--- config.mk ---
export PLATFORM = ihp-sg13g2
export DESIGN_NAME = seq_detect_ctrl
export DESIGN_NICKNAME = d
export VERILOG_FILES = /design/src/rtl/seq_detect_ctrl.sv
export SDC_FILE = /design/constraint.sdc
export NUM_CORES = 1
export LEC_CHECK = 0
export ABC_AREA = 1
export BUFFER_PORTS_ARGS = -buffer_cell sg13g2_buf_2
export CAP_MARGIN = 20
export CORE_AREA = 25 25 128 131
export DETAILED_ROUTE_END_ITERATION = 6
export DIE_AREA = 0 0 153 156
export PLACE_DENSITY = 0.86
export REMOVE_ABC_BUFFERS = 1
export SLEW_MARGIN = 0
export SYNTH_ARGS = -nofsm -noshare
export SYNTH_HDL_FRONTEND = slang
export SYNTH_SLANG_ARGS = --single-unit
--- constraint.sdc ---
create_clock -name clk -period 3.45 [get_ports clk]
set_input_delay 0.345 -clock clk [delete_from_list [all_inputs] [get_ports clk]]
set_output_delay 0.345 -clock clk [all_outputs]
set_load 0.005 [all_outputs]
--- src/rtl/seq_detect_ctrl.sv ---
// seq_detect_ctrl: accepts parallel words on a valid/ready port, serialises
// them MSB-first and runs an overlapping pattern detector over the bit stream.
// It counts matches with saturation and raises a sticky interrupt when the
// programmed threshold is reached.
module seq_detect_ctrl #(
   parameter int WORD_W = 8,
   parameter int PAT_W  = 4,
   parameter int CNT_W  = 16
) (
   input  logic              clk,
   input  logic              rst,
   input  logic              cfg_we,
   input  logic [PAT_W-1:0]  cfg_pattern,
   input  logic [CNT_W-1:0]  cfg_thresh,
   output logic              cfg_err,
   input  logic              s_valid,
   output logic              s_ready,
   input  logic [WORD_W-1:0] s_data,
   output logic              det_pulse,
   output logic [CNT_W-1:0]  match_cnt,
   output logic              irq,
   input  logic              irq_clr,
   output logic              busy
);

   localparam int IDX_W = $clog2(WORD_W);
   localparam int BS_W  = $clog2(PAT_W + 1);

   typedef enum logic {
      IDLE  = 1'b0,
      SHIFT = 1'b1
   } state_t;

   state_t            state_q,     state_d;
   logic [WORD_W-1:0] shreg_q,     shreg_d;
   logic [IDX_W-1:0]  bit_idx_q,   bit_idx_d;
   logic [PAT_W-1:0]  pattern_q,   pattern_d;
   logic [CNT_W-1:0]  thresh_q,    thresh_d;
   // Only the last PAT_W-1 bits are kept; the current bit completes the window.
   logic [PAT_W-2:0]  hist_q,      hist_d;
   logic [BS_W-1:0]   bits_seen_q, bits_seen_d;
   logic [CNT_W-1:0]  match_cnt_q, match_cnt_d;
   logic              det_pulse_q, det_pulse_d;
   logic              irq_q,       irq_d;
   logic              cfg_err_q,   cfg_err_d;

   logic              cur_bit;
   logic [PAT_W-1:0]  window;
   logic              match;
   logic              cnt_full;
   logic [CNT_W-1:0]  cnt_inc;

   // Registers all state; synchronous active-high reset.
   always_ff @(posedge clk) begin
      // NOTE: sequential state uses non-blocking assignments so every register
      // samples the pre-edge values regardless of statement order.
      if (rst) begin
         state_q     <= IDLE;
         shreg_q     <= '0;
         bit_idx_q   <= '0;
         pattern_q   <= '0;
         thresh_q    <= '0;
         hist_q      <= '0;
         bits_seen_q <= '0;
         match_cnt_q <= '0;
         det_pulse_q <= 1'b0;
         irq_q       <= 1'b0;
         cfg_err_q   <= 1'b0;
      end else begin
         state_q     <= state_d;
         shreg_q     <= shreg_d;
         bit_idx_q   <= bit_idx_d;
         pattern_q   <= pattern_d;
         thresh_q    <= thresh_d;
         hist_q      <= hist_d;
         bits_seen_q <= bits_seen_d;
         match_cnt_q <= match_cnt_d;
         det_pulse_q <= det_pulse_d;
         irq_q       <= irq_d;
         cfg_err_q   <= cfg_err_d;
      end
   end

   // Next-state, datapath and decoded-output logic for the IDLE/SHIFT FSM.
   always_comb begin
      // NOTE: every variable gets a default first so no path can infer a latch.
      state_d     = state_q;
      shreg_d     = shreg_q;
      bit_idx_d   = bit_idx_q;
      pattern_d   = pattern_q;
      thresh_d    = thresh_q;
      hist_d      = hist_q;
      bits_seen_d = bits_seen_q;
      match_cnt_d = match_cnt_q;
      det_pulse_d = 1'b0;
      irq_d       = irq_q;
      cfg_err_d   = 1'b0;
      s_ready     = 1'b0;
      busy        = 1'b0;

      cur_bit  = shreg_q[bit_idx_q];
      window   = {hist_q, cur_bit};
      match    = (state_q == SHIFT) && (window == pattern_q) &&
                 (bits_seen_q >= BS_W'(PAT_W - 1));
      cnt_full = &match_cnt_q;
      cnt_inc  = match_cnt_q + CNT_W'(1);

      if (irq_clr) begin
         irq_d = 1'b0;
      end

      case (state_q)
         IDLE: begin
            s_ready = ~cfg_we;
            if (cfg_we) begin
               // Reprogramming restarts detection and counting from scratch.
               pattern_d   = cfg_pattern;
               thresh_d    = cfg_thresh;
               hist_d      = '0;
               bits_seen_d = '0;
               match_cnt_d = '0;
               irq_d       = 1'b0;
            end else if (s_valid) begin
               shreg_d   = s_data;
               bit_idx_d = IDX_W'(WORD_W - 1);
               state_d   = SHIFT;
            end
         end

         SHIFT: begin
            busy = 1'b1;
            // Config writes mid-word are dropped and flagged.
            if (cfg_we) begin
               cfg_err_d = 1'b1;
            end
            hist_d = window[PAT_W-2:0];
            if (bits_seen_q < BS_W'(PAT_W)) begin
               bits_seen_d = bits_seen_q + BS_W'(1);
            end
            if (match) begin
               det_pulse_d = 1'b1;
               if (!cnt_full) begin
                  match_cnt_d = cnt_inc;
                  // Set has priority over a same-cycle clear.
                  if ((thresh_q != '0) && (cnt_inc == thresh_q)) begin
                     irq_d = 1'b1;
                  end
               end
            end
            if (bit_idx_q == '0) begin
               state_d = IDLE;
            end else begin
               bit_idx_d = bit_idx_q - IDX_W'(1);
            end
         end

         default: begin
            state_d = IDLE;
         end
      endcase
   end

   assign cfg_err   = cfg_err_q;
   assign det_pulse = det_pulse_q;
   assign match_cnt = match_cnt_q;
   assign irq       = irq_q;

endmodule

--- ihp-sg13g2_excerpts/config.mk ---
# Excerpt of ihp-sg13g2/config.mk
# A value set with ?= is a default, which the design's own settings replace.
export DONT_USE_CELLS += \
sg13g2_lgcp_1 \
sg13g2_sighold \
sg13g2_slgcp_1 \
sg13g2_dfrbp_2
export IO_PLACER_V ?= Metal2
export IO_PLACER_H ?= Metal3
export CORE_MARGIN ?= 17.5
export PLACE_DENSITY ?= 0.65
export MIN_ROUTING_LAYER    ?= Metal2
export MAX_ROUTING_LAYER    ?= Metal5
--- ihp-sg13g2_excerpts/tech.lef ---
# Excerpt of ihp-sg13g2/lef/sg13g2_tech.lef
LAYER Metal2
  TYPE ROUTING ;
  DIRECTION VERTICAL ;
  PITCH 0.48 ;
  WIDTH 0.20 ;
END Metal2
LAYER Metal3
  TYPE ROUTING ;
  DIRECTION HORIZONTAL ;
  PITCH 0.42 ;
  WIDTH 0.20 ;
END Metal3
LAYER Metal4
  TYPE ROUTING ;
  DIRECTION VERTICAL ;
  PITCH 0.48 ;
  WIDTH 0.20 ;
END Metal4
LAYER Metal5
  TYPE ROUTING ;
  DIRECTION HORIZONTAL ;
  PITCH 0.42 ;
  WIDTH 0.20 ;
END Metal5
# Excerpt of ihp-sg13g2/lef/sg13g2_stdcell.lef
SITE CoreSite
  CLASS CORE ;
  SIZE 0.48 BY 3.78 ;
END CoreSite
--- ihp-sg13g2_excerpts/setRC.tcl ---
# Excerpt of ihp-sg13g2/setRC.tcl
# kohm/um and pF/um, for estimates until the routed wires are extracted.
set_layer_rc -layer Metal2 -resistance 2.53519E-03 -capacitance 1.69121E-04
set_layer_rc -layer Metal3 -resistance 1.54329E-03 -capacitance 1.82832E-04
set_layer_rc -layer Metal4 -resistance 6.31424E-04 -capacitance 1.66454E-04
set_layer_rc -layer Metal5 -resistance 6.84051E-04 -capacitance 8.57431E-05
set_wire_rc -signal -resistance 2.07259E-03 -capacitance 1.73072E-04
set_wire_rc -clock -resistance 2.48603E-03 -capacitance 1.44812E-04
--- ihp-sg13g2_excerpts/cells.lib ---
/* Excerpt of the cell library that the flow read, with its values unchanged. It holds, for a
   selection of cell families, the type with the most total area after synthesis (run 1). Some cells
   of the worst setup path after layout (run 1) are included. Delay tables are given for some arcs
   of that path. The other tables are samples, cut to their first index points. Other cells,
   attributes and tables are omitted. */
/* ihp-sg13g2/lib/sg13g2_stdcell_typ_1p20V_25C.lib */
library (sg13g2_stdcell_typ_1p20V_25C) {
  delay_model : table_lookup;
  capacitive_load_unit (1,pf);
  leakage_power_unit : "1pW";
  time_unit : "1ns";
  voltage_unit : "1V";
  input_threshold_pct_fall : 50;
  input_threshold_pct_rise : 50;
  nom_temperature : 25;
  nom_voltage : 1.2;
  output_threshold_pct_fall : 50;
  output_threshold_pct_rise : 50;
  slew_lower_threshold_pct_fall : 20;
  slew_lower_threshold_pct_rise : 20;
  slew_upper_threshold_pct_fall : 80;
  slew_upper_threshold_pct_rise : 80;
  operating_conditions (sg13g2_stdcell_typ_1p20V_25C) {
    process : 1;
    temperature : 25;
    voltage : 1.2;
  }
  power_lut_template (POWER_7x7ds1) {
    variable_1 : input_transition_time;
    variable_2 : total_output_net_capacitance;
  }
  lu_table_template (TIMING_DELAY_7x7ds1) {
    variable_1 : input_net_transition;
    variable_2 : total_output_net_capacitance;
  }
  power_lut_template (passive_POWER_7x1ds1) {
    variable_1 : input_transition_time;
  }
  cell (sg13g2_a21oi_1) {
    area : 9.072;
    cell_leakage_power : 114.477;
    pin (Y) {
      direction : "output";
      function : "!((A1*A2)+B1)";
      max_capacitance : 0.3;
    }
    pin (A1) {
      direction : "input";
      capacitance : 0.00301392;
    }
    pin (A2) {
      direction : "input";
      capacitance : 0.00304949;
    }
    pin (B1) {
      direction : "input";
      capacitance : 0.00287829;
    }
  }
  cell (sg13g2_buf_1) {
    area : 7.2576;
    pin (X) {
      direction : "output";
      function : "A";
      max_capacitance : 0.3;
      timing () {
        related_pin : "A";
        timing_sense : positive_unate;
        timing_type : combinational;
        cell_rise (TIMING_DELAY_7x7ds1) {
          index_1 ("0.0186, 0.0966, 0.174, 0.3294, 0.6408, 1.263, 2.5074");
          index_2 ("0.001, 0.0234, 0.039, 0.0648, 0.108, 0.18, 0.3");
          values ( \
            "0.0497009, 0.115315, 0.158891, 0.230819, 0.350969, 0.551218, 0.884669", \
            "0.0829743, 0.149228, 0.192875, 0.26469, 0.385024, 0.585176, 0.91895", \
            "0.103788, 0.170779, 0.214343, 0.286279, 0.406452, 0.606907, 0.940268", \
            "0.132908, 0.202704, 0.246186, 0.317797, 0.437829, 0.63809, 0.971759", \
            "0.172056, 0.249008, 0.292117, 0.363637, 0.483223, 0.683356, 1.01661", \
            "0.224761, 0.315172, 0.358203, 0.429152, 0.5489, 0.747993, 1.08054", \
            "0.295565, 0.406667, 0.45348, 0.525325, 0.64542, 0.845755, 1.1786" \
          );
        }
      }
    }
    pin (A) {
      direction : "input";
      capacitance : 0.00226339;
    }
  }
  cell (sg13g2_dfrbpq_1) {
    area : 48.9888;
    cell_leakage_power : 510.516;
    pin (Q) {
      direction : "output";
      function : "IQ";
      max_capacitance : 0.3;
    }
    pin (CLK) {
      direction : "input";
      capacitance : 0.00276968;
      internal_power () {
        rise_power (passive_POWER_7x1ds1) {
          index_1 ("0.0186, 0.0966");
          values ( \
            "0.0110468, 0.0106605" \
          );
        }
      }
    }
    pin (D) {
      direction : "input";
      capacitance : 0.00141962;
    }
    pin (RESET_B) {
      direction : "input";
      capacitance : 0.00508666;
    }
    ff (IQ,IQN) {
      clear : "RESET_B'";
      clocked_on : "CLK";
      next_state : "D";
    }
  }
  cell (sg13g2_nand2_1) {
    area : 7.2576;
    cell_leakage_power : 81.2456;
    pin (Y) {
      direction : "output";
      function : "!(A*B)";
      max_capacitance : 0.3;
      internal_power () {
        related_pin : "B";
        rise_power (POWER_7x7ds1) {
          index_1 ("0.0186, 0.0966");
          index_2 ("0.001, 0.0234, 0.039");
          values ( \
            "0.00191815, 0.00206323, 0.00203896", \
            "0.00176814, 0.00192937, 0.00193448" \
          );
        }
      }
    }
    pin (A) {
      direction : "input";
      capacitance : 0.00288593;
    }
    pin (B) {
      direction : "input";
      capacitance : 0.00297812;
    }
  }
  cell (sg13g2_nand2_2) {
    area : 10.8864;
    pin (Y) {
      direction : "output";
      function : "!(A*B)";
      max_capacitance : 0.6;
      timing () {
        related_pin : "A";
        timing_sense : negative_unate;
        timing_type : combinational;
        cell_fall (TIMING_DELAY_7x7ds1) {
          index_1 ("0.0186, 0.0966, 0.174, 0.3294, 0.6408, 1.263, 2.5074");
          index_2 ("0.001, 0.0468, 0.078, 0.1296, 0.216, 0.36, 0.6");
          values ( \
            "0.027759, 0.128487, 0.194985, 0.3049, 0.488909, 0.795165, 1.30555", \
            "0.0486642, 0.169885, 0.237191, 0.347275, 0.531201, 0.837848, 1.34838", \
            "0.0604594, 0.205843, 0.277278, 0.388975, 0.572965, 0.879277, 1.39052", \
            "0.0763355, 0.262417, 0.345925, 0.467489, 0.655471, 0.962134, 1.4726", \
            "0.099341, 0.346731, 0.452737, 0.598365, 0.809961, 1.12933, 1.64114", \
            "0.131764, 0.467953, 0.607116, 0.796369, 1.05556, 1.42464, 1.97195", \
            "0.178595, 0.631576, 0.82412, 1.07624, 1.41814, 1.88283, 2.53313" \
          );
        }
      }
    }
    pin (A) {
      direction : "input";
      capacitance : 0.00559162;
    }
    pin (B) {
      direction : "input";
      capacitance : 0.00571313;
    }
  }
  cell (sg13g2_nor3_2) {
    area : 16.3296;
    pin (Y) {
      direction : "output";
      function : "!(A+B+C)";
      max_capacitance : 0.6;
      timing () {
        related_pin : "C";
        timing_sense : negative_unate;
        timing_type : combinational;
        cell_rise (TIMING_DELAY_7x7ds1) {
          index_1 ("0.0186, 0.0966, 0.174, 0.3294, 0.6408, 1.263, 2.5074");
          index_2 ("0.001, 0.0468, 0.078, 0.1296, 0.216, 0.36, 0.6");
          values ( \
            "0.0462979, 0.253526, 0.390759, 0.617562, 0.997037, 1.62928, 2.68308", \
            "0.0695274, 0.282839, 0.420789, 0.648393, 1.02916, 1.66096, 2.71514", \
            "0.0837911, 0.313448, 0.451341, 0.678827, 1.05892, 1.69223, 2.74592", \
            "0.103388, 0.372808, 0.514885, 0.74282, 1.1224, 1.75539, 2.80949", \
            "0.131708, 0.469908, 0.631673, 0.872589, 1.25616, 1.88833, 2.94145", \
            "0.171893, 0.606864, 0.806901, 1.08925, 1.50625, 2.1514, 3.20189", \
            "0.229713, 0.794729, 1.05377, 1.40776, 1.91268, 2.63493, 3.73142" \
          );
        }
      }
    }
    pin (A) {
      direction : "input";
      capacitance : 0.00575969;
    }
    pin (B) {
      direction : "input";
      capacitance : 0.0057518;
    }
    pin (C) {
      direction : "input";
      capacitance : 0.00557185;
    }
  }
  cell (sg13g2_o21ai_1) {
    area : 9.072;
    cell_leakage_power : 126.64;
    pin (Y) {
      direction : "output";
      function : "!((A1+A2)*B1)";
      max_capacitance : 0.3;
    }
    pin (A1) {
      direction : "input";
      capacitance : 0.00337155;
    }
    pin (A2) {
      direction : "input";
      capacitance : 0.0033406;
    }
    pin (B1) {
      direction : "input";
      capacitance : 0.00320963;
    }
  }
}
* Use of the excerpt's cells after synthesis (run 1)
** Cells by type
- dfrbpq_1 :: count 57, area of all instances 2792.4 um^2
- nand2_1 :: count 63, area of all instances 457.2 um^2
- o21ai_1 :: count 47, area of all instances 426.4 um^2
- a21oi_1 :: count 38, area of all instances 344.7 um^2
- buf_1 :: count 10, area of all instances 72.6 um^2
- nor3_2 :: count 2, area of all instances 32.7 um^2
- nand2_2 :: count 2, area of all instances 21.8 um^2
- types not in the excerpt (21) :: count 160, area of all instances 1328.0 um^2
- all cells :: count 379, area of all instances 5475.7 um^2

* Slew, load and delay along the final worst setup path (run 1)
With extracted wires. A load is pins plus wire; the timer also models wire resistance, so a delay can differ from the table's value at that load.
** Start of the path
- Kind :: register to register
- Clock arrival at the launching flip-flop :: 0.3235 ns
** Arcs
- dfrbpq_1 :: timing arc CLK to Q, edges rise to rise, wire delay to the input 0.0000 ns, input transition 0.0304 ns, fanout 8, load capacitance 0.0347 pF, arc delay 0.2583 ns, output arrival 0.5818 ns
- nand3_1 :: timing arc A to Y, edges rise to fall, wire delay to the input 0.0006 ns, input transition 0.1460 ns, fanout 3, load capacitance 0.0185 pF, arc delay 0.2044 ns, output arrival 0.7868 ns
- nor3_2 :: timing arc C to Y, edges fall to rise, wire delay to the input 0.0002 ns, input transition 0.1855 ns, fanout 3, load capacitance 0.0153 pF, arc delay 0.1578 ns, output arrival 0.9448 ns
- nand4_1 :: timing arc A to Y, edges rise to fall, wire delay to the input 0.0001 ns, input transition 0.1458 ns, fanout 2, load capacitance 0.0106 pF, arc delay 0.1787 ns, output arrival 1.1237 ns
- nor3_2 :: timing arc C to Y, edges fall to rise, wire delay to the input 0.0001 ns, input transition 0.1595 ns, fanout 5, load capacitance 0.0180 pF, arc delay 0.1650 ns, output arrival 1.2888 ns
- nand4_1 :: timing arc A to Y, edges rise to fall, wire delay to the input 0.0001 ns, input transition 0.1573 ns, fanout 4, load capacitance 0.0168 pF, arc delay 0.2376 ns, output arrival 1.5264 ns
- nor2_2 :: timing arc B to Y, edges fall to rise, wire delay to the input 0.0001 ns, input transition 0.2238 ns, fanout 2, load capacitance 0.0081 pF, arc delay 0.1012 ns, output arrival 1.6277 ns
- nand3_1 :: timing arc A to Y, edges rise to fall, wire delay to the input 0.0001 ns, input transition 0.0818 ns, fanout 3, load capacitance 0.0168 pF, arc delay 0.1672 ns, output arrival 1.7950 ns
- nand2_2 :: timing arc A to Y, edges fall to rise, wire delay to the input 0.0001 ns, input transition 0.1618 ns, fanout 3, load capacitance 0.0159 pF, arc delay 0.0826 ns, output arrival 1.8777 ns
- nand2_2 :: timing arc A to Y, edges rise to fall, wire delay to the input 0.0001 ns, input transition 0.0651 ns, fanout 2, load capacitance 0.0114 pF, arc delay 0.0657 ns, output arrival 1.9435 ns
- nor2_2 :: timing arc B to Y, edges fall to rise, wire delay to the input 0.0001 ns, input transition 0.0582 ns, fanout 6, load capacitance 0.0263 pF, arc delay 0.1249 ns, output arrival 2.0685 ns
- buf_1 :: timing arc A to X, edges rise to rise, wire delay to the input 0.0007 ns, input transition 0.1249 ns, fanout 6, load capacitance 0.0355 pF, arc delay 0.1905 ns, output arrival 2.2597 ns
- inv_2 :: timing arc A to Y, edges rise to fall, wire delay to the input 0.0004 ns, input transition 0.1502 ns, fanout 5, load capacitance 0.0238 pF, arc delay 0.0903 ns, output arrival 2.3504 ns
- o21ai_1 :: timing arc A2 to Y, edges fall to rise, wire delay to the input 0.0002 ns, input transition 0.0675 ns, fanout 1, load capacitance 0.0075 pF, arc delay 0.1238 ns, output arrival 2.4744 ns
** At the end point
- Arrival time :: 2.4744 ns
- Required time :: 3.6318 ns
- Setup slack :: 1.1573 ns

==> results of run 1 <==
## final cells by class
class	instances	area [um2]
clock buffers	17	392
multi-input cells	256	2280
repair buffers	68	590
clock inverters	7	38.1
flip-flops and latches	57	2790
inverters	54	298
tie cells	57	414
fillers	545	3630
## logic make-up (layout without fill, tap and decap cells)
family	Yosys count	count (layout)	synth area share [%]
flip-flops	57	57	51.0
buffers and inverters	65	146	7.19
other	1	57	0.133
AND/OR/NAND/NOR	153	153	23.0
AO/OA/AOI/OAI	90	90	15.2
XOR/XNOR	13	13	3.45
## sequential cells by signal, summed over array words and instances, names as in the netlist
| register | count |
|---|---|
| cfg_err | 1 |
| shreg_q | 8 |
| hist_q | 3 |
| match_cnt | 16 |
| irq | 1 |
| bit_idx_q | 3 |
| state_q | 1 |
| det_pulse | 1 |
| bits_seen_q | 3 |
| thresh_q | 16 |
| pattern_q | 4 |
## power by group through the flow
stage,combinational (mW),clock (mW),sequential (mW)
floorplan,0.0638,0,0.948
global placement,0.0959,0,0.950
detailed placement,0.0998,0,0.952
CTS,0.100,0.558,0.943
global route,0.116,0.591,0.945
finish,0.101,0.546,0.943
## Yosys cell counts (all sizes together)
cell	n
nor3	13
a221oi	1
a22oi	3
nor2	32
nand2	65
nor2b	6
nor4	1
dfrbpq	57
inv	54
or2	1
nand3	23
xnor2	13
nand3b	1
nand2b	4
a21oi	39
and2	2
nand4	4
and3	1
buf	11
o21ai	47
tiehi	1
## routing by layer
metal,global-route usage [%],share of wire [%]
Metal2,17.6,55
Metal3,9.20,39
Metal4,0.290,5.3
Metal5,0,0.63
## critical path: cells and delay by family, from the launching register on
family / cells / cell delay [ps]
DFF: 1 / 260
and+or+nand+nor: 10 / 1480
AOI/OAI and AO/OA: 1 / 120
buffers and inverters: 2 / 280
## worst max path at each step
stage / slack [ps] / cells past startpoint / endpoint / from
6_report: 1160 / 13 / match_cnt[14]$_SDFFE_PP0P_ / match_cnt[0]$_SDFFE_PP0P_
3_3_place_gp: 1380 / 13 / match_cnt[14]$_SDFFE_PP0P_ / match_cnt[0]$_SDFFE_PP0P_
4_1_cts: 1190 / 13 / match_cnt[14]$_SDFFE_PP0P_ / match_cnt[0]$_SDFFE_PP0P_
3_5_place_dp: 1220 / 13 / match_cnt[14]$_SDFFE_PP0P_ / match_cnt[0]$_SDFFE_PP0P_
5_1_grt: 890 / 13 / match_cnt[9]$_SDFFE_PP0P_ / match_cnt[0]$_SDFFE_PP0P_
2_1_floorplan: 1610 / 15 / irq$_SDFF_PP0_ / rst
==> summary.md, run 1 <==
| Metric | Value |
|---|---|
| R2R Setup Slk | `around 1200 ps` |
| Seq/Total Area, Yosys | `roughly 51%` |
| TNS Setup | `0 ps` |
| Leakage power | `roughly 260 nW` |
| Ys Warns | `1` |
| Overflow after GRT | `0` |
| Synth Cell Area | `between 0.005 and 0.006 mm2` |
| Worst reg2reg startpoint | `match_cnt[0]$_SDFFE_PP0P_` |
| Post-place setup slack | `about 1200 ps` |
| Detailed Place HPWL | `8.84 mm` |
| Slowest CP cell | `dfrbpq_1` |
| Gate Count Post-Synth | `379` |
| Slew margin rel. | `88.1%` |
| Placed cell area | `roughly 0.0064 mm2` |
| Final setup viols | `0` |
| CTS buffer count | `17` |
| Area share of the largest cell type after synthesis | `51.0%` |
| Max Freq | `between 400 and 500 MHz` |
| TritonRoute pass-1 iters | `4` |
| Number of hold buffers added after cts | `0` |
| H-tree depth | `4` |
| CTS clk-pin slew, worst paths | `30 ps` |
| MaxCap Viol Count | `0` |
| Core area | `0.0104 mm2` |
| Data required, critical path | `roughly 3600 ps` |
| # diodes | `0` |
| DR WL/cell | `20.9 um` |
| Chip Width | `about 150 um` |
| Int Power | `about 1.3 mW` |
| Post-CTS Resized | `0` |
| Row Count | `27` |
| Final Hold Vio Count | `0` |
| Final period util | `about two thirds` |
| Post-Layout Inst Area | `approximately 0.007 mm2` |
| Worst Skew | `approximately 2.4 ps` |
| Initial Utilization | `between 50% and 60%` |
| Max-fanout violation count | `1` |
| # port buffers | `53` |
| RR Endpoint | `match_cnt[14]$_SDFFE_PP0P_` |
| Yosys reg bits | `57` |
| Area grow syn2layout | `24.3%` |
| Hold Path Depth | `3` |
| Largest buffer count on any clock path | `2` |
| Unrepaired setup endpoints after global routing | `no` |
| Distinct cells, synth | `28` |
| Final Non-Filler Cells | `around 520` |
| Vias per std cell | `~5.4` |
| Metal4 wire len | `roughly 570 um` |
| Die area | `between 0.02 and 0.025 mm2` |
| Worst-margin pin slew | `around 300 ps` |
| HP Class | `in2reg` |
| Tot GR Track Use | `between 6 and 7%` |
| Initial antenna violation count | `0` |
| CTS Root Cell | `buf_4` |
| Element type at the critical path end | `flop` |
| Hold EP | `pattern_q[3]$_SDFFE_PP0P_` |
| Largest net degree at the start of global routing | `17` |
| Most common cell after layout, fill and taps aside | `nand2_1` |
| # IOs | `54` |
| WL Metal3 | `around 4.3 mm` |
| Commonest cells after routing, fill and taps aside | `63 x nand2_1, 59 x inv_1, 57 x dfrbpq_1, 57 x tiehi, 53 x buf_2` |
| Net Sw Power | `around 270 uW` |
| First DRT Iteration DRCs | `about 230` |
| Fin crit period | `around 2300 ps` |
| Worst Path Max Fanout | `8` |
| Nets | `between 500 and 600` |
| Metal2 WL | `slightly below 6 mm` |
| Antenna Violating Nets Remaining | `0` |
| Hold Worst Slack | `about 180 ps` |
| Number of global-route vias before repair | `approximately 2,800` |
| Logic pwr share | `6.4%` |
| Synth top area cells | `dfrbpq_1 51%, nand2_1 8.4%, o21ai_1 7.8%` |
| FF-to-FF path depth | `13` |
| Startpoint Class | `flop` |
| Setup bufs post-CTS | `0` |
| First-pass GRT wire length | `roughly 17 mm` |
| DRC | `0` |
| Setup WS post-layout | `between 1000 and 1500 ps` |
| Critical Path AT | `roughly 2500 ps` |
| Status | `finished with violations` |
| Net Sw Frac | `16.8%` |
| Min-delay src | `cfg_pattern[3]` |
| Fin. max-slew vios | `0` |
| Clock share of power | `approximately a third` |
| Post-layout util | `65.2%` |
| CTS Sinks | `between 50 and 60` |
| Failing checks | `max-fanout violations` |
| Part of the power in registers | `59.3%` |
| CP max stage delay | `roughly 260 ps` |
| CTS tree | `done` |
| Pwr Density | `approximately 230 mW/mm2` |
| Skew-Pair Late Insertion Delay | `330 ps` |
| Design Power | `1.59 mW` |
| Tap Count | `0` |
| Share of layout cells above drive strength 1 | `15.5%` |
| Syn Area/Cell | `~14 um2` |
| VDD IR-drop max | `~2.1 mV` |
| Final Wtd Congestion | `approximately 0.50` |
| Worst path cell trace | `nand3_1 > nor3_2 > nand4_1 > nor3_2 > nand4_1 > nor2_2 > nand3_1 > nand2_2 > nand2_2 > nor2_2 > buf_1 > inv_2 > o21ai_1` |
| Via count | `2,777` |
| Synth area leader | `dfrbpq_1` |
| Placed insts | `slightly below 500` |
| Worst setup path category | `reg2reg` |
| Final WL | `between 10 and 15 mm` |
| Height of the die | `156 um` |
Power figures use the tool's default switching activity.
==> run 2: changes to the inputs <==
==> constraint.sdc (replaced) <==
create_clock -name clk -period 2.38 [get_ports clk]
set_input_delay 0.238 -clock clk [delete_from_list [all_inputs] [get_ports clk]]
set_output_delay 0.238 -clock clk [all_outputs]
set_load 0.005 [all_outputs]
==> summary.md, run 2 (synthesis results as in run 1) <==
| Metric | Value |
|---|---|
| # IOs | `54 (unchanged)` |
| TNS Setup | `0 ps (unchanged)` |
| Final WL | `11.1 mm (+3.1%)` |
| Critical Path AT | `2340 ps (-130 ps)` |
| GR Layer Usage Metal2 | `18.0% (+0.37 points)` |
| Nets | `545 (+0.18%)` |
| # diodes | `0 (unchanged)` |
| Largest buffer count on any clock path | `2 (unchanged)` |
| TritonRoute pass-1 iters | `4 (unchanged)` |
| VDD IR-drop max | `2.65 mV (+28%)` |
| Final Hold Vio Count | `0 (unchanged)` |
| Status | `finished with violations` |
| Startpoint Class | `flop` |
| Share of layout cells above drive strength 1 | `15.7% (+0.16 points)` |
| Multi-input gate area | `0.00228 mm2 (unchanged)` |
| Tap Count | `0 (unchanged)` |
| Worst Path Max Fanout | `8 (unchanged)` |
| First DRT Iteration DRCs | `236 (+1.7%)` |
| Core area | `0.0104 mm2 (unchanged)` |
| # port buffers | `53 (unchanged)` |
| Slew margin rel. | `89.4% (+1.3 points)` |
| Height of the die | `156 um (unchanged)` |
| Largest net degree at the start of global routing | `17 (unchanged)` |
| Max-fanout violation count | `1 (unchanged)` |
| Pwr Density | `339 mW/mm2 (+45%)` |
| Leakage power | `255 nW (-2.7%)` |
| Fill cells | `572 (+5.0%)` |
| Grt peak-use layer | `Metal2` |
| CTS tree | `done` |
| Worst Skew | `5.07 ps (+2.63 ps)` |
| Hold Worst Slack | `75.2 ps (-108 ps)` |
| Number of global-route vias before repair | `2,708 (-3.8%)` |
| MaxCap Viol Count | `0 (unchanged)` |
| Worst setup path category | `reg2reg` |
| Final Wtd Congestion | `0.502 (about the same)` |
| Die area | `0.0239 mm2 (unchanged)` |
| Final setup viols | `0 (unchanged)` |
| First-pass GRT wire length | `17.4 mm (-0.33%)` |
| Chip Width | `153 um (unchanged)` |
| Max Freq | `465 MHz (+6.7%)` |
| DRC | `0 (unchanged)` |
| Fin crit period | `2150 ps (-143 ps)` |
| CTS buffer count | `17 (unchanged)` |
| Post-layout util | `65.3% (+0.087 points)` |
| Storage cell area | `0.00279 mm2 (unchanged)` |
| Row Count | `27 (unchanged)` |
| Overflow after GRT | `0 (unchanged)` |
| Data required, critical path | `2570 ps (-1060 ps)` |
| Number of hold buffers added after cts | `0 (unchanged)` |
| Most common cell after layout, fill and taps aside | `nand2_1` |
| Area grow syn2layout | `24.5%` |
| Metal4 GRT Util | `0.271% (-0.019 points)` |
| Detailed Place HPWL | `9.04 mm (+2.2%)` |
| Initial Utilization | `52.5% (unchanged)` |
| Element type at the critical path end | `flop` |
| Antenna Violating Nets Remaining | `0 (unchanged)` |
| HP Class | `in2reg` |
| Final period util | `90.3% (+24 points)` |
| Vias per std cell | `5.38 (-0.12%)` |
| CTS Root Cell | `buf_4` |
| Via count | `2,779 (+0.072%)` |
| Initial antenna violation count | `0 (unchanged)` |
| Fin. max-slew vios | `0 (unchanged)` |
| Metal3 usage | `9.10% (-0.10 points)` |
| Skew-Pair Late Insertion Delay | `330 ps (about the same)` |
| CTS Sinks | `57 (unchanged)` |
| DR WL/cell | `21.5 um (+2.9%)` |
| Failing checks | `max-fanout violations` |
| Commonest cells after routing, fill and taps aside | `63 x nand2_1, 59 x inv_1, 57 x dfrbpq_1, 57 x tiehi, 54 x buf_2` |
| CTS clk-pin slew, worst paths | `30 ps (about the same)` |
| Tot GR Track Use | `6.54% (+0.046 points)` |
| Worst-margin pin slew | `266 ps (-31.9 ps)` |
| H-tree depth | `4 (unchanged)` |
run 2: changes by cell type in the layout (fill, tap and decap cells not counted), sizes merged:
| cell | delta |
|---|---|
| buf | +1 |
run 2: report_power, final:
part | switching [mW] | internal [mW] | total [mW]
registers | 0.0183 | 1.35 | 1.37
logic | 0.0926 | 0.0550 | 0.148
clock network | 0.281 | 0.514 | 0.795
total | 0.392 | 1.92 | 2.31
run 2: what timing repair did:
action | in CTS | in global routing
hold endpoints to repair | 0 | 0
setup endpoints to repair | 0 | 5
setup buffers | 0 | 1
gates resized for setup | 0 | 0
run 2: path summary, 6_finish.rpt:
path | to | from | cells past startpoint | slack [ps]
setup reg to reg | match_cnt[11]$_SDFFE_PP0P_ | match_cnt[0]$_SDFFE_PP0P_ | 14 | 230
hold / removal | thresh_q[4]$_SDFFE_PP0P_ | cfg_thresh[4] | 3 | 80
setup / recovery | match_cnt[11]$_SDFFE_PP0P_ | match_cnt[0]$_SDFFE_PP0P_ | 14 | 230
hold reg to reg | shreg_q[0]$_SDFFE_PP0P_ | shreg_q[0]$_SDFFE_PP0P_ | 2 | 300
run 2: layout make-up:
cell class / instances / share of cell area, %
clock buffers: 17 / 5.75
clock inverters: 7 / 0.559
inverters: 54 / 4.37
multi-input cells: 256 / 33.5
flip-flops and latches: 57 / 41.0
tie cells: 57 / 6.07
repair buffers: 69 / 8.79
run 2: routing by layer:
layer	vias up	wire, um
Metal3	83	4370
Metal1	1500	-
Metal2	1196	6210
Metal5	-	0
Metal4	0	516
run 2: critical path, stage by stage (launching register included):
cell and delay, ps:
dfrbpq_1 260, nand3_1 190, nor3_2 150, nand4_1 180
nor3_2 190, nand4_1 140, buf_2 120, nor2_2 60
nand3_1 130, nand2_2 70, nand2_2 60, nor2_2 150
buf_1 180, nand2_1 80, o21ai_1 50
run 2: stage by stage:
step / cells / total power, mW / cell area (um2) / setup WS, ps
final: 517 / 2.31 / 6810 / 231
after global routing: 517 / 2.40 / 6810 / -8.08
after CTS: 516 / 2.32 / 6810 / 234
after detailed placement: 492 / 1.52 / 6380 / 265
after global placement: 492 / 1.52 / 6380 / 356
after floorplan: 424 / 1.47 / 5790 / 581
==> run 3: changes to the inputs <==
--- a/config.mk
+++ b/config.mk
@@ -8,9 +8,9 @@
 export ABC_AREA = 1
 export BUFFER_PORTS_ARGS = -buffer_cell sg13g2_buf_2
 export CAP_MARGIN = 20
-export CORE_AREA = 25 25 128 131
+export CORE_AREA = 22 22 125 128
 export DETAILED_ROUTE_END_ITERATION = 6
-export DIE_AREA = 0 0 153 156
+export DIE_AREA = 0 0 147 150
 export PLACE_DENSITY = 0.86
 export REMOVE_ABC_BUFFERS = 1
 export SLEW_MARGIN = 0
==> constraint.sdc (replaced) <==
create_clock -name clk -period 2.38 [get_ports clk]
set_input_delay 0.119 -clock clk [delete_from_list [all_inputs] [get_ports clk]]
set_output_delay 0.119 -clock clk [all_outputs]
set_load 0.005 [all_outputs]
==> summary.md, run 3 (synthesis results as in run 1) <==
| Metric | Value |
|---|---|
| Critical Path AT | `2370 ps (+30 ps)` |
| Status | `finished with violations` |
| Worst Path Max Fanout | `8 (unchanged)` |
| Slew margin rel. | `88.1% (-1.3 points)` |
| Initial Utilization | `52.2% (-0.25 points)` |
| Overflow after GRT | `0 (unchanged)` |
| Worst setup path category | `reg2reg` |
| Post-place setup slack | `254 ps (-10.9 ps)` |
| R2R Setup Slk | `210 ps (-20 ps)` |
| Post-Layout Inst Area | `0.00729 mm2 (+6.9%)` |
| TritonRoute pass-1 iters | `4 (unchanged)` |
| Initial antenna violation count | `0 (unchanged)` |
| Tap Count | `0 (unchanged)` |
| CTS tree | `done` |
| Number of global-route vias before repair | `2,852 (+5.3%)` |
| Setup WS post-layout | `209 ps (-22.0 ps)` |
| Number of hold buffers added after cts | `29 (+29)` |
| Post-CTS Resized | `0 (unchanged)` |
| Leakage power | `243 nW (-4.6%)` |
| First-pass GRT wire length | `17.4 mm (-0.21%)` |
| Final period util | `91.2% (+0.92 points)` |
| Worst reg2reg startpoint | `match_cnt[0]$_SDFFE_PP0P_` |
| CTS Sinks | `57 (unchanged)` |
| MaxCap Viol Count | `0 (unchanged)` |
| Tot GR Track Use | `7.11% (+0.57 points)` |
| Chip Width | `147 um (-3.9%)` |
| Max-fanout violation count | `1 (unchanged)` |
| CTS clk-pin slew, worst paths | `30 ps (about the same)` |
| DRC | `0 (unchanged)` |
| Hold Path Depth | `3 (unchanged)` |
| Final setup viols | `0 (unchanged)` |
| Placed insts | `493 (+0.20%)` |
| Area grow syn2layout | `33.1%` |
| Pwr Density | `321 mW/mm2 (-5.2%)` |
| Placed cell area | `0.00638 mm2 (+0.11%)` |
| Height of the die | `150 um (-3.8%)` |
| Nets | `574 (+5.3%)` |
| CTS Root Cell | `buf_4` |
| Setup bufs post-CTS | `0 (unchanged)` |
| Min-delay src | `cfg_thresh[7]` |
| Final Wtd Congestion | `0.530 (+5.6%)` |
| Fill cells | `518 (-9.4%)` |
| Hold EP | `thresh_q[7]$_SDFFE_PP0P_` |
| Via count | `2,834 (+2.0%)` |
| Fin. max-slew vios | `0 (unchanged)` |
| Failing checks | `max-fanout violations` |
| TNS Setup | `0 ps (unchanged)` |
| Detailed Place HPWL | `8.36 mm (-7.5%)` |
| Largest buffer count on any clock path | `2 (unchanged)` |
| # port buffers | `53 (unchanged)` |
| Final Non-Filler Cells | `546 (+5.6%)` |
| Worst Skew | `4.24 ps (-0.823 ps)` |
| FF-to-FF path depth | `13 (-1)` |
| Largest net degree at the start of global routing | `17 (unchanged)` |
| RR Endpoint | `match_cnt[10]$_SDFFE_PP0P_` |
| Element type at the critical path end | `flop` |
| Unrepaired setup endpoints after global routing | `no` |
| Final WL | `10.7 mm (-3.5%)` |
| # IOs | `54 (unchanged)` |
| CP startpoint | `match_cnt[0]$_SDFFE_PP0P_` |
| Antenna Violating Nets Remaining | `0 (unchanged)` |
| # diodes | `0 (unchanged)` |
| Row Count | `27 (unchanged)` |
| Fin crit period | `2170 ps (+22.0 ps)` |
| Startpoint Class | `flop` |
| First DRT Iteration DRCs | `164 (-31%)` |
| VDD IR-drop max | `3.03 mV (+14%)` |
| HP Class | `in2reg` |
| Commonest cells after routing, fill and taps aside | `63 x nand2_1, 59 x inv_1, 57 x dfrbpq_1, 57 x tiehi, 53 x buf_2` |
| Max Freq | `461 MHz (-1.0%)` |
| DR WL/cell | `19.6 um (-8.6%)` |
| Share of layout cells above drive strength 1 | `14.7% (-1.0 points)` |
| CTS buffer count | `17 (unchanged)` |
| Most common cell after layout, fill and taps aside | `nand2_1` |
| Skew-Pair Late Insertion Delay | `340 ps (about the same)` |
| Core area | `0.0105 mm2 (+0.47%)` |
| Data required, critical path | `2580 ps (about the same)` |
| Vias per std cell | `5.19 (-3.4%)` |
| H-tree depth | `4 (unchanged)` |
| Design Power | `2.34 mW (+1.4%)` |
| Final Hold Vio Count | `0 (unchanged)` |
| Worst-margin pin slew | `299 ps (+33.2 ps)` |
| Die area | `0.0221 mm2 (-7.6%)` |
-- run 3: cell types whose count changed in the layout (fill, tap and decap cells not counted), sizes merged --
cell | previous run | this run
dlygate4sd3 | 0 | 29
-- run 3: routing by layer --
| metal | wire length (um) | vias up | track usage [%] |
|---|---|---|---|
| Metal1 | - | 1551 | - |
| Metal2 | 6010 | 1220 | 19.0 |
| Metal3 | 4420 | 63 | 10.5 |
| Metal4 | 278 | 0 | 0 |
| Metal5 | 0 | - | 0 |
-- run 3: area by class of cell --
class	instances	area [um2]	area share, %
clock buffer	17	392	5.38
sequential	57	2790	38.3
inverter	54	298	4.08
tie	57	414	5.68
multi-input combinational	256	2280	31.3
timing repair buffer	98	1070	14.7
clock inverter	7	38.1	0.523
-- run 3: worst max path at each step --
stage	endpoint	depth (start not counted)
final	match_cnt[10]$_SDFFE_PP0P_	13
after floorplan	match_cnt[14]$_SDFFE_PP0P_	12
after detailed placement	match_cnt[15]$_SDFFE_PP0P_	13
after CTS	match_cnt[10]$_SDFFE_PP0P_	13
after global routing	match_cnt[10]$_SDFFE_PP0P_	13
after global placement	match_cnt[15]$_SDFFE_PP0P_	13
-- run 3: where the power goes --
group	internal (mW)	switching, mW	total, mW
sequential	1.35	0.0180	1.37
combinational	0.0808	0.0973	0.178
clock	0.515	0.282	0.797
total	1.94	0.397	2.34
-- run 3: critical path: stages (launching register included) --
cell	delay, ps
dfrbpq_1	260
nand3_1	200
nor3_2	160
nand4_1	180
nor3_2	170
nand4_1	250
nor2_2	100
nand3_1	160
nand2_2	70
nand2_2	60
nor2_2	150
buf_1	170
nand2_1	70
o21ai_1	50
-- run 3: through the flow --
stage	hold slack, ps	util (%)
after global routing	17.5	69.5
after floorplan	172	-
after global placement	283	60.9
after detailed placement	286	60.9
final	16.1	69.5
after CTS	6.48	69.5
